`src/rtl/dcache_pkg.sv`:
```
// dcache_pkg: shared widths, address field sizes and the arbiter
// state encoding for the dcache sharing logic.
package dcache_pkg;

   localparam int ADDR_W = 17;
   localparam int DATA_W = 32;
   localparam int TAG_W  = 3;
   localparam int IDX_W  = 10;
   localparam int OFF_W  = 4;

   typedef enum logic [1:0] {
      S_IDLE  = 2'd0,
      S_ISSUE = 2'd1,
      S_WAIT  = 2'd2,
      S_DONE  = 2'd3
   } state_t;

endpackage

```
`src/rtl/rr_arb2.sv`:
```
// rr_arb2: two-way round-robin picker. On a tie the port that did not
// win last time is chosen; the last-grant register moves on upd.
module rr_arb2 (
   input  logic clk,
   input  logic rst,
   input  logic req0,
   input  logic req1,
   input  logic en,
   input  logic upd,
   input  logic upd_id,
   output logic gnt0,
   output logic gnt1
);

   logic last;
   logic pick1;

   // port 1 wins when alone, or on a tie when port 0 went last
   always_comb begin
      pick1 = req1 & (~req0 | ~last);
   end

   assign gnt1 = en & pick1;
   assign gnt0 = en & req0 & ~pick1;

   // last-grant pointer; reset to 1 so port 0 wins the first tie
   always_ff @(posedge clk or posedge rst) begin
      if (rst) begin
         last <= 1'b1;
      end else if (upd) begin
         last <= upd_id;
      end
   end

endmodule

```
`src/rtl/dcache_arbiter.sv`:
```
// dcache_arbiter: shares one direct-mapped dcache between two ports,
// sequencing enable windows, read latency and done pulses.
module dcache_arbiter
   import dcache_pkg::*;
#(
   parameter int ADDR_W = dcache_pkg::ADDR_W,
   parameter int DATA_W = dcache_pkg::DATA_W,
   parameter int EN_CYC = 2,
   parameter int RD_LAT = 1
) (
   input  logic              clk,
   input  logic              rst,
   input  logic              req0,
   input  logic              req1,
   input  logic              we0,
   input  logic              we1,
   input  logic [ADDR_W-1:0] addr0,
   input  logic [ADDR_W-1:0] addr1,
   input  logic [DATA_W-1:0] wdata0,
   input  logic [DATA_W-1:0] wdata1,
   output logic              gnt0,
   output logic              gnt1,
   output logic              done0,
   output logic              done1,
   output logic [DATA_W-1:0] rdata0,
   output logic [DATA_W-1:0] rdata1,
   output logic [ADDR_W-1:0] c_r_addr,
   output logic [ADDR_W-1:0] c_w_addr,
   output logic [DATA_W-1:0] c_w_data,
   output logic              c_r_enable,
   output logic              c_w_enable,
   input  logic [DATA_W-1:0] c_r_data
);

   localparam logic [7:0] EN_LAST = 8'(EN_CYC - 1);
   localparam logic [7:0] RD_LAST = 8'((RD_LAT > 0) ? RD_LAT - 1 : 0);

   state_t            state;
   logic [7:0]        cnt;
   logic              l_we;
   logic              l_id;
   logic              sel_we;
   logic [ADDR_W-1:0] sel_addr;
   logic [DATA_W-1:0] sel_wdata;

   rr_arb2 u_arb (
      .clk    (clk),
      .rst    (rst),
      .req0   (req0),
      .req1   (req1),
      .en     (state == S_IDLE),
      .upd    (state == S_DONE),
      .upd_id (l_id),
      .gnt0   (gnt0),
      .gnt1   (gnt1)
   );

   // mux the winning port's request fields
   always_comb begin
      sel_we    = gnt1 ? we1    : we0;
      sel_addr  = gnt1 ? addr1  : addr0;
      sel_wdata = gnt1 ? wdata1 : wdata0;
   end

   // transaction sequencer with registered cache pins and done pulses
   always_ff @(posedge clk or posedge rst) begin
      if (rst) begin
         state      <= S_IDLE;
         cnt        <= '0;
         l_we       <= 1'b0;
         l_id       <= 1'b0;
         done0      <= 1'b0;
         done1      <= 1'b0;
         rdata0     <= '0;
         rdata1     <= '0;
         c_r_addr   <= '0;
         c_w_addr   <= '0;
         c_w_data   <= '0;
         c_r_enable <= 1'b0;
         c_w_enable <= 1'b0;
      end else begin
         done0 <= 1'b0;
         done1 <= 1'b0;
         unique case (state)
            S_IDLE: begin
               if (gnt0 | gnt1) begin
                  l_we  <= sel_we;
                  l_id  <= gnt1;
                  cnt   <= '0;
                  state <= S_ISSUE;
                  if (sel_we) begin
                     c_w_addr   <= sel_addr;
                     c_w_data   <= sel_wdata;
                     c_w_enable <= 1'b1;
                  end else begin
                     c_r_addr   <= sel_addr;
                     c_r_enable <= 1'b1;
                  end
               end
            end
            S_ISSUE: begin
               if (cnt == EN_LAST) begin
                  c_r_enable <= 1'b0;
                  c_w_enable <= 1'b0;
                  cnt        <= '0;
                  if (l_we || RD_LAT == 0) begin
                     if (!l_we) begin
                        if (l_id) rdata1 <= c_r_data;
                        else      rdata0 <= c_r_data;
                     end
                     done0 <= ~l_id;
                     done1 <= l_id;
                     state <= S_DONE;
                  end else begin
                     state <= S_WAIT;
                  end
               end else begin
                  cnt <= cnt + 8'd1;
               end
            end
            S_WAIT: begin
               if (cnt == RD_LAST) begin
                  if (l_id) rdata1 <= c_r_data;
                  else      rdata0 <= c_r_data;
                  done0 <= ~l_id;
                  done1 <= l_id;
                  state <= S_DONE;
               end else begin
                  cnt <= cnt + 8'd1;
               end
            end
            S_DONE: begin
               state <= S_IDLE;
            end
         endcase
      end
   end

endmodule

```
`config.mk`:
```
export PLATFORM = asap7
export DESIGN_NAME = dcache_arbiter
export DESIGN_NICKNAME = d
export VERILOG_FILES = /design/src/rtl/dcache_pkg.sv /design/src/rtl/rr_arb2.sv /design/src/rtl/dcache_arbiter.sv
export SDC_FILE = /design/constraint.sdc
export NUM_CORES = 1
export LEC_CHECK = 0
export BUFFER_PORTS_ARGS = -buffer_cell BUFx2_ASAP7_75t_R
export CORE_MARGIN = 2
export CORE_UTILIZATION = 53
export CORNER = WC
export CTS_CLUSTER_DIAMETER = 8
export DETAILED_ROUTE_END_ITERATION = 10
export MAX_ROUTING_LAYER = M5
export PLACE_DENSITY = 0.83
export SYNTH_ARGS = -nofsm -noshare
export SYNTH_HDL_FRONTEND = slang
export SYNTH_SLANG_ARGS = --single-unit
```
`constraint.sdc`:
```
# times in ps, capacitances in fF
create_clock -name clk -period 960 [get_ports clk]
set_input_delay 0 -clock clk [delete_from_list [all_inputs] [get_ports clk]]
set_output_delay 0 -clock clk [all_outputs]
set_load 5 [all_outputs]
```
==> run metrics, run 1 <==
port bufs=271; Buffers & Inverters on Critical Path=3; Final min period=690 ps; Max stage delay cell, worst path=DFFASRHQNx1; largest cells by area after synthesis=DFFASRHQNx1 (52%), AO21x1 (13%), OA21x2 (9.4%); Die Wd=18.2 µm; worst-margin pin slew=284 ps; final number of hold-violating endpoints=0; worst skew pair latency=125 ps; maximum clock rate=1450 MHz; Worst IR Drop VDD=2130 µV; clock sinks=147; Pwr Density=5550 nW/µm²; Die Footprint=332 µm²; Sw Share=41.7%; Final Wtd Congestion=0.608; R2R cell count=8; first-pass detailed-route iteration total=4; Syn Inst Count=784; startpoint types=flop; most frequent cell after synthesis=AO21x1; GRT Total Usage=15.7%; HPWL Detailed=2070 µm; Worst Hold Class=in -> reg; CP top delay family=buffers and inverters; Final Non-Filler Cells=1,686; DR vias/cell=6.55; M4 Use GR=4.16%; Final ANT Viol Nets=0; ys flop type=DFFASRHQNx1; cell total after placement=1,267; htree depth=4; fin. max-slew vios=0; power share of the combinational group=56.7%; final setup violation count=0; Synth area leader=DFFASRHQNx1; clk buf depth=2; # IOs=272; Netlist cell types=26; GRT M3 Usage=25.5%; drt wl/cell=2.31 µm; root buf cell=BUFx4; final standard cell area without fillers=167 µm²; site row count=52; most frequent cells after synthesis=AO21x1 (157), INVx1 (150), DFFASRHQNx1 (147); net switching power=0.387 mW; Rel. slew slack=11.2%; Seq pwr share=28.9%; Worst Path Required=1053 ps; Mapped Area=107 µm²; worst setup margin=270 ps; setup_tns=0 ps; vias in the first global route=9,469; pin count of the biggest net entering global routing=72; slowest cell delay on critical path=137 ps; Setup CP Type=reg -> reg; yosys warns=1; DP Worst Slack=366 ps; initial core utilization=54.0%; total gr overflow=0; Synth Area per Inst=0.137 µm²; Worst path depth=8; DR iter-0 viols=247; clock power share=14.4%; core area=199 µm²; ratio of cells with drive above 1 in the final layout=56.6%; nets@finish=1,705; placement-stage cell area=133 µm²; die extent in y=18.2 µm; Critical R2R Launch=state[1]; internal power=0.540 mW; RSZ-0062 raised after global routing=false; worst setup path end=c_r_addr[6]; CTS tree=built; sequential area share after synthesis=52.0%; Worst Setup End Kind=flop; CP arrival=783 ps; CTS buffer count=17; FF-to-FF End=c_r_addr[6]; busiest layer in global routing=M3; detailed-route wire length=3900 µm; worst reg-to-reg setup slack=270 ps; fin crit share=71.8%; Area Growth Syn to Fin=56.0%; top-area cell type share of the netlist area=52.0%; most frequent CP cell=BUFx2; DRC violations left=0; global-route wire length before repair=5020 µm; MaxCap Viol Count=0; Worst-path clk slew=24 ps; CP Max Fanout=50; outcome=finished clean; n_diodes=0; Lkg Pwr=1740 nW; Synth async-reset ratio=100%; Via Count=11,000; Global Route M2 Usage=23.2%; Critical Path Start=state[1]; register bit total from synthesis=147; Final Util=84.2%; Clock Skew=7.33 ps; CP Cell Sequence=AND3x1 > OAI21x1 > INVx3 > AND2x2 > AO21x1 > BUFx2 > OA21x2 > BUFx2
## metrics by stage
step / hold slack (ps) / total power [mW]
3_5_place_dp: 39.6 / 0.708
4_1_cts: -68.1 / 0.880
2_1_floorplan: 7.01 / 0.609
3_3_place_gp: 38.8 / 0.703
6_report: 3.76 / 0.928
5_1_grt: 3.92 / 0.950
## layer usage
layer / wire [µm] / up-vias
M1: - / 3902
M2: 1030 / 5686
M3: 2030 / 1217
M4: 545 / 237
M5: 297 / 0
M6: 0 / 0
M7: 0 / -
## layout by cell type, fill, tap and decap left out, types with 2 or more instances in the layout
| master | Yosys | final |
|---|---|---|
| AO221x1 | 2 | 2 |
| INVx5 | 0 | 2 |
| AND2x2 | 89 | 89 |
| INVx4 | 0 | 3 |
| CKINVDCx5p33 | 0 | 4 |
| OR3x1 | 2 | 2 |
| AO22x1 | 5 | 5 |
| BUFx10 | 0 | 17 |
| NAND2x1 | 42 | 42 |
| OR2x2 | 2 | 2 |
| INVx3 | 1 | 3 |
| AO21x1 | 157 | 157 |
| AO32x1 | 2 | 2 |
| AND4x1 | 6 | 6 |
| AOI21x1 | 4 | 4 |
| INVx1 | 150 | 148 |
| BUFx3 | 16 | 2 |
| BUFx5 | 0 | 2 |
| NOR2x1 | 11 | 11 |
| OA211x2 | 2 | 2 |
| AND3x1 | 8 | 8 |
| TIEHIx1 | 1 | 147 |
| OA21x2 | 99 | 99 |
| INVx6 | 0 | 4 |
| BUFx2 | 25 | 663 |
| OAI21x1 | 3 | 3 |
| DFFASRHQNx1 | 147 | 147 |
## power by group through the flow
stage	clock network, mW	logic [mW]	registers (mW)
floorplan	0	0.347	0.262
global placement	0	0.437	0.266
detailed placement	0	0.441	0.266
CTS	0.131	0.485	0.264
global route	0.137	0.542	0.270
finish	0.134	0.527	0.268
## worst min-delay path: cells and delay by family
family	cells	cell delay, ps
and+or+nand+nor	2	29
buffers and inverters	3	89
AOI/OAI and AO/OA	1	31
## logic make-up after synthesis
| family | after synthesis | share of synthesized area [%] |
|---|---|---|
| AND/OR/NAND/NOR | 162 | 13.4 |
| other | 1 | 0.0408 |
| buffers and inverters | 199 | 10.1 |
| AO/OA/AOI/OAI | 275 | 24.5 |
| flip-flops | 147 | 52.0 |
## timing repair
action                                 4_1_cts  5_1_grt
endpoints found under the hold margin      182       45
setup buffers                                0        0
hold buffers                               261      126
setup endpoints to repair                    0        0
## sequential cells by signal (all words and copies together) (netlist names), 2 cells and up
register	cells
c_w_data	32
rdata0	32
rdata1	32
c_r_addr	17
c_w_addr	17
cnt	8
state	2
## layout make-up
cell class / count / area, µm²
inverters: 151 / 6.69
fillers: 599 / 31.3
clock inverters: 14 / 2.27
tie cells: 147 / 6.43
well taps: 104 / 3.03
repair buffers: 668 / 48.9
clock buffers: 18 / 3.57
multi-input cells: 437 / 40.6
flip-flops and latches: 147 / 55.7
## how the worst min path moves through the flow
stage / startpoint / endpoint / depth (start not counted)
global placement: c_r_data[31] / rdata1[31] / 3
finish: req1 / state[0] / 6
global route: wdata1[13] / c_w_data[13] / 6
CTS: wdata0[4] / c_w_data[4] / 3
floorplan: c_r_data[31] / rdata1[31] / 2
detailed placement: c_r_data[31] / rdata1[31] / 3
Note: power is estimated with default switching activity, not from simulation.
==> inputs of run 2 (changes only) <==
- clock period: 960 -> 700 ps (I/O delays scaled with it)
==> run 2 against run 1 <==
Against the previous run:
- sequential power grew 38%
- worst hold slack better by 0.43 ps
- sequential share of layout area is 0.17 points higher
- die area is the same
- total power up 38%
- combinational power is 38% higher
- clock power grew 36%
- core utilization shrank 0.43 points
- first-iteration DRC count is 18% higher
- global-route usage grew 0.38 points
- final area fell by 0.51%
- critical path type unchanged
- critical endpoint is now c_w_data[9]
- largest cell class unchanged
==> run metrics, run 2 (synthesis gave the netlist of run 1 again) <==
R2R cell count=7 (-1); Worst Path Required=792 ps (-261 ps); n_diodes=0 (unchanged); DR vias/cell=6.63 (+1.3%); CTS tree=built; Clock Skew=7.56 ps (+0.236 ps); fillcell total=614 (+2.5%); Seq. cell area=55.7 µm² (unchanged); Largest regs=c_w_data: 32 flops, rdata0: 32 flops, rdata1: 32 flops; CTS buffer count=17 (unchanged); die extent in y=18.2 µm (unchanged); nets@finish=1,705 (unchanged); area of the multi-input gates=40.6 µm² (unchanged); CP arrival=691 ps (-92 ps); Setup CP Type=reg -> reg; worst-margin pin slew=253 ps (-31.2 ps); Rel. slew slack=21.0% (+9.7 points); Via Count=11,200 (+1.3%); maximum clock rate=1670 MHz (+15%); CP Cell Sequence=AND3x1 > OAI21x1 > AOI21x1 > BUFx2 > AND2x2 > AO21x1 > BUFx2; port bufs=271 (unchanged); Worst IR Drop VDD=2840 µV (+33%); drt wl/cell=2.39 µm (+3.3%); total gr overflow=0 (unchanged); core area=199 µm² (unchanged); clk buf depth=2 (unchanged); # IOs=272 (unchanged); clock sinks=147 (unchanged); final standard cell area without fillers=166 µm² (-0.51%); Pwr Density=7670 nW/µm² (+38%); htree depth=4 (unchanged); first-pass detailed-route iteration total=4 (unchanged); most frequent cells in the layout=BUFx2 (664), AO21x1 (157), INVx1 (148), DFFASRHQNx1 (147), TIEHIx1 (147); final setup violation count=0 (unchanged); MaxCap Viol Count=0 (unchanged); Worst Setup End Kind=flop; ratio of cells with drive above 1 in the final layout=56.6% (unchanged); outcome=finished clean; GRT Total Usage=16.1% (+0.38 points); placement-stage cell area=133 µm² (about the same); top sig layer=M5; most frequent CP cell=BUFx2; cell total after placement=1,269 (+0.16%); fin crit share=85.5% (+14 points); pin count of the biggest net entering global routing=84 (+17%); Max stage delay cell, worst path=DFFASRHQNx1; vias in the first global route=9,691 (+2.3%); DR iter-0 viols=291 (+18%); M3 routed WL=2110 µm (+4.0%); Worst Hold Class=in -> reg; Area Growth Syn to Fin=55.2%; DRC violations left=0 (unchanged); root buf cell=BUFx4; routed length on M2=974 µm (-5.4%); most common cell after layout, fill and taps aside=BUFx2; Final min period=599 ps (-90.8 ps); DP Worst Slack=156 ps (-211 ps); HPWL Detailed=2070 µm (-0.24%); Die Wd=18.2 µm (unchanged); worst skew pair latency=124 ps (about the same); Lkg Pwr=1740 nW (about the same); fin. max-slew vios=0 (unchanged); CP Max Fanout=18 (-64%); Final Wtd Congestion=0.614 (+1.1%); startpoint types=flop; Die Footprint=332 µm² (unchanged); Final Util=83.8% (-0.43 points); Final Non-Filler Cells=1,686 (unchanged); worst setup margin=101 ps (-169 ps); global-route wire length before repair=5140 µm (+2.3%); Final ANT Viol Nets=0 (unchanged); site row count=52 (unchanged); final number of hold-violating endpoints=0 (unchanged); Worst-path clk slew=24 ps (about the same); initial core utilization=54.0% (unchanged); detailed-route wire length=4030 µm (+3.3%); WL M4=590 µm (+8.3%); WHS Path Cells=5 (-1); slowest cell delay on critical path=140 ps (+3 ps); RSZ-0062 raised after global routing=false; setup_tns=0 ps (unchanged)
[run 2: cell count changes in the layout (fill, tap and decap cells not counted)]
cell          before  now
INVx3              3    4
CKINVDCx5p33       4    0
BUFx10            17   18
BUFx2            663  664
INVx6              4    3
INVx5              2    5
BUFx5              2    1
[run 2: layout make-up]
class	instances	share of cell area, %
multi-input combinational	437	24.4
tap	104	1.82
clock inverter	13	0.736
timing repair buffer	668	29.4
tie	147	3.86
inverter	151	4.04
sequential	147	33.5
clock buffer	19	2.27
[run 2: worst paths after layout]
check | slack, ps | to | startpoint
max | 101 | c_w_data[9] | state[1]
min | 4 | c_r_addr[10] | addr1[10]
max reg2reg | 101 | c_w_data[9] | state[1]
min reg2reg | 97 | c_w_enable | c_w_enable
max in group asynchronous | 531 | rdata0[27] | rst
min in group asynchronous | 14 | u_arb.last | rst
[run 2: per-stage QoR]
step,total power [mW],hold slack [ps]
after floorplan,0.833,7.01
after global placement,0.964,38.5
after detailed placement,0.971,39.0
final,1.28,4.20
after global routing,1.31,0.997
after CTS,1.21,-64.9
[run 2: metal layers]
| metal | up-vias | global-route usage [%] |
|---|---|---|
| M7 | - | - |
| M5 | 0 | 6.55 |
| M6 | 0 | - |
| M1 | 3902 | - |
| M3 | 1252 | 27.0 |
| M4 | 258 | 4.14 |
| M2 | 5773 | 22.5 |
[run 2: critical path: cells and delay by family, from the launching register on]
family | cells | cell delay, ps
DFF | 1 | 140
and+or+nand+nor | 2 | 116
buffers and inverters | 2 | 126
AOI/OAI and AO/OA | 3 | 182
[run 2: power by group]
group	leakage [nW]	switching [mW]	total, mW	internal [mW]
clock network	98.5	0.0857	0.182	0.0963
logic	1290	0.397	0.725	0.326
registers	350	0.0507	0.370	0.319
total	1740	0.534	1.28	0.742
[run 2: what timing repair did]
item                                    4_1_cts  5_1_grt
hold endpoints to repair                    217       45
endpoints found under the setup margin        0        0
setup buffers                                 0        0
hold buffers                                263      122
==> inputs of run 3 (changes only) <==
- MAX_ROUTING_LAYER: M5 -> not set
==> run 3 against run 2 <==
Against the previous run:
- via count decreased by 1.7%
- sequential share of layout area decreased by 0.12 points
- global-route usage decreased by 3.9 points
- non-clock buffer count unchanged
- clock-buffer cell count decreased by 2
- critical path type unchanged
- largest cell class unchanged
- largest power group unchanged
- highest routed layer unchanged
==> run metrics, run 3 (synthesis gave the netlist of run 1 again) <==
n_diodes=0 (unchanged); final setup violation count=0 (unchanged); top sig layer=M5; Power Total=1.27 mW (-0.79%); Worst-path clk slew=26 ps (+2 ps); setup_tns=0 ps (unchanged); area of the multi-input gates=40.6 µm² (unchanged); Rel. slew slack=9.71% (-11 points); Final Util=84.1% (+0.31 points); clock sinks=147 (unchanged); final number of hold-violating endpoints=0 (unchanged); clk buf depth=2 (unchanged); M3 routed WL=2020 µm (-4.0%); Setup CP Type=reg -> reg; Pwr Density=7580 nW/µm² (-1.2%); CP Max Fanout=50 (+32); Worst Path Required=791 ps (about the same); # IOs=272 (unchanged); worst setup path end=c_w_data[6]; Die Wd=18.2 µm (unchanged); vias in the first global route=9,578 (-1.2%); Critical Path Start=state[1]; fillcell total=576 (-6.2%); outcome=finished clean; pin count of the biggest net entering global routing=76 (-9.5%); WL M4=555 µm (-5.9%); nets@finish=1,705 (unchanged); routed length on M2=958 µm (-1.6%); total gr overflow=0 (unchanged); die extent in y=18.2 µm (unchanged); ratio of cells with drive above 1 in the final layout=56.6% (unchanged); Worst Hold Class=in -> reg; Via Count=11,000 (-1.7%); Worst IR Drop VDD=2850 µV (+0.40%); fin. max-slew vios=0 (unchanged); Largest regs=c_w_data: 32 flops, rdata0: 32 flops, rdata1: 32 flops; site row count=52 (unchanged); root buf cell=BUFx4; Clock Skew=7.99 ps (+0.422 ps); Final Non-Filler Cells=1,686 (unchanged); global-route wire length before repair=5080 µm (-1.1%); Max stage delay cell, worst path=DFFASRHQNx1; worst reg-to-reg setup slack=61 ps (-40 ps); DR vias/cell=6.52 (-1.7%); HPWL Detailed=2040 µm (-1.1%); worst setup margin=61.1 ps (-40.2 ps); Area Growth Syn to Fin=55.8%; RSZ-0062 raised after global routing=false; slowest cell delay on critical path=137 ps (-3 ps); detailed-route wire length=3860 µm (-4.3%); port bufs=271 (unchanged); DR iter-0 viols=224 (-23%); Seq. cell area=55.7 µm² (unchanged); post-CTS setup buffer count=0 (unchanged); DP Worst Slack=152 ps (-4.00 ps); initial core utilization=54.0% (unchanged); CTS tree=built; FF-to-FF End=c_w_data[6]; R2R cell count=8 (+1); WHS Path Cells=6 (+1); Critical R2R Launch=state[1]; fin crit share=91.3% (+5.7 points); worst skew pair latency=124 ps (about the same); Final Wtd Congestion=0.567 (-7.7%); GRT Total Usage=12.2% (-3.9 points); first-pass detailed-route iteration total=4 (unchanged); Worst Setup End Kind=flop; cell total after placement=1,266 (-0.24%); core area=199 µm² (unchanged); worst-margin pin slew=289 ps (+36.0 ps); Die Footprint=332 µm² (unchanged); Lkg Pwr=1740 nW (about the same); startpoint types=flop; Final min period=639 ps (+40.2 ps); final hold slack=7.84 ps (+3.64 ps); CP arrival=730 ps (+39 ps); most common cell after layout, fill and taps aside=BUFx2; drt wl/cell=2.29 µm (-4.3%); final standard cell area without fillers=167 µm² (+0.37%); maximum clock rate=1570 MHz (-6.3%); DRC violations left=0 (unchanged); placement-stage cell area=133 µm² (-0.12%); most frequent cells in the layout=BUFx2 (662), AO21x1 (157), INVx1 (148), DFFASRHQNx1 (147), TIEHIx1 (147); htree depth=4 (unchanged); CP Cell Sequence=AND3x1 > OAI21x1 > INVx3 > AND2x2 > AO21x1 > BUFx2 > AO21x1 > BUFx2; MaxCap Viol Count=0 (unchanged); CTS buffer count=17 (unchanged); Final ANT Viol Nets=0 (unchanged)
[run 3: routing by layer]
| metal | global-route usage (%) | vias to the layer above |
|---|---|---|
| M5 | 5.91 | 0 |
| M1 | - | 3902 |
| M2 | 22.8 | 5643 |
| M3 | 26.4 | 1209 |
| M6 | 0 | 0 |
| M7 | 0 | - |
| M4 | 4.32 | 244 |
[run 3: worst min-delay path by stage]
stage | from | endpoint | slack [ps]
2_1_floorplan | c_r_data[31] | rdata1[31] | 7
3_3_place_gp | c_r_data[31] | rdata1[31] | 39
3_5_place_dp | c_r_data[31] | rdata1[31] | 40
4_1_cts | wdata0[16] | c_w_data[16] | -68
5_1_grt | wdata1[20] | c_w_data[20] | 5
6_report | wdata1[12] | c_w_data[12] | 8
[run 3: worst max-delay path: cells and delay by family, from the launching register on]
kind | cells | cell delay (ps)
simple gates | 2 | 138
buf+inv | 3 | 162
compound gates | 3 | 127
flops | 1 | 137
[run 3: power by group]
group          internal [mW]  total, mW  switching (mW)
combinational          0.327      0.719           0.391
clock                 0.0898      0.180          0.0901
sequential             0.319      0.368          0.0483
total                  0.736       1.27           0.529
[run 3: repair_timing]
item / in CTS / in global routing
endpoints found under the setup margin: 0 / 0
hold buffers: 263 / 125
endpoints found under the hold margin: 209 / 45
[run 3: area by class of cell]
class / instances / area share (%)
clock inverters: 15 / 1.31
flip-flops and latches: 147 / 33.4
tie cells: 147 / 3.85
repair buffers: 668 / 29.3
clock buffers: 17 / 2.02
well taps: 104 / 1.82
inverters: 151 / 4.02
multi-input cells: 437 / 24.3
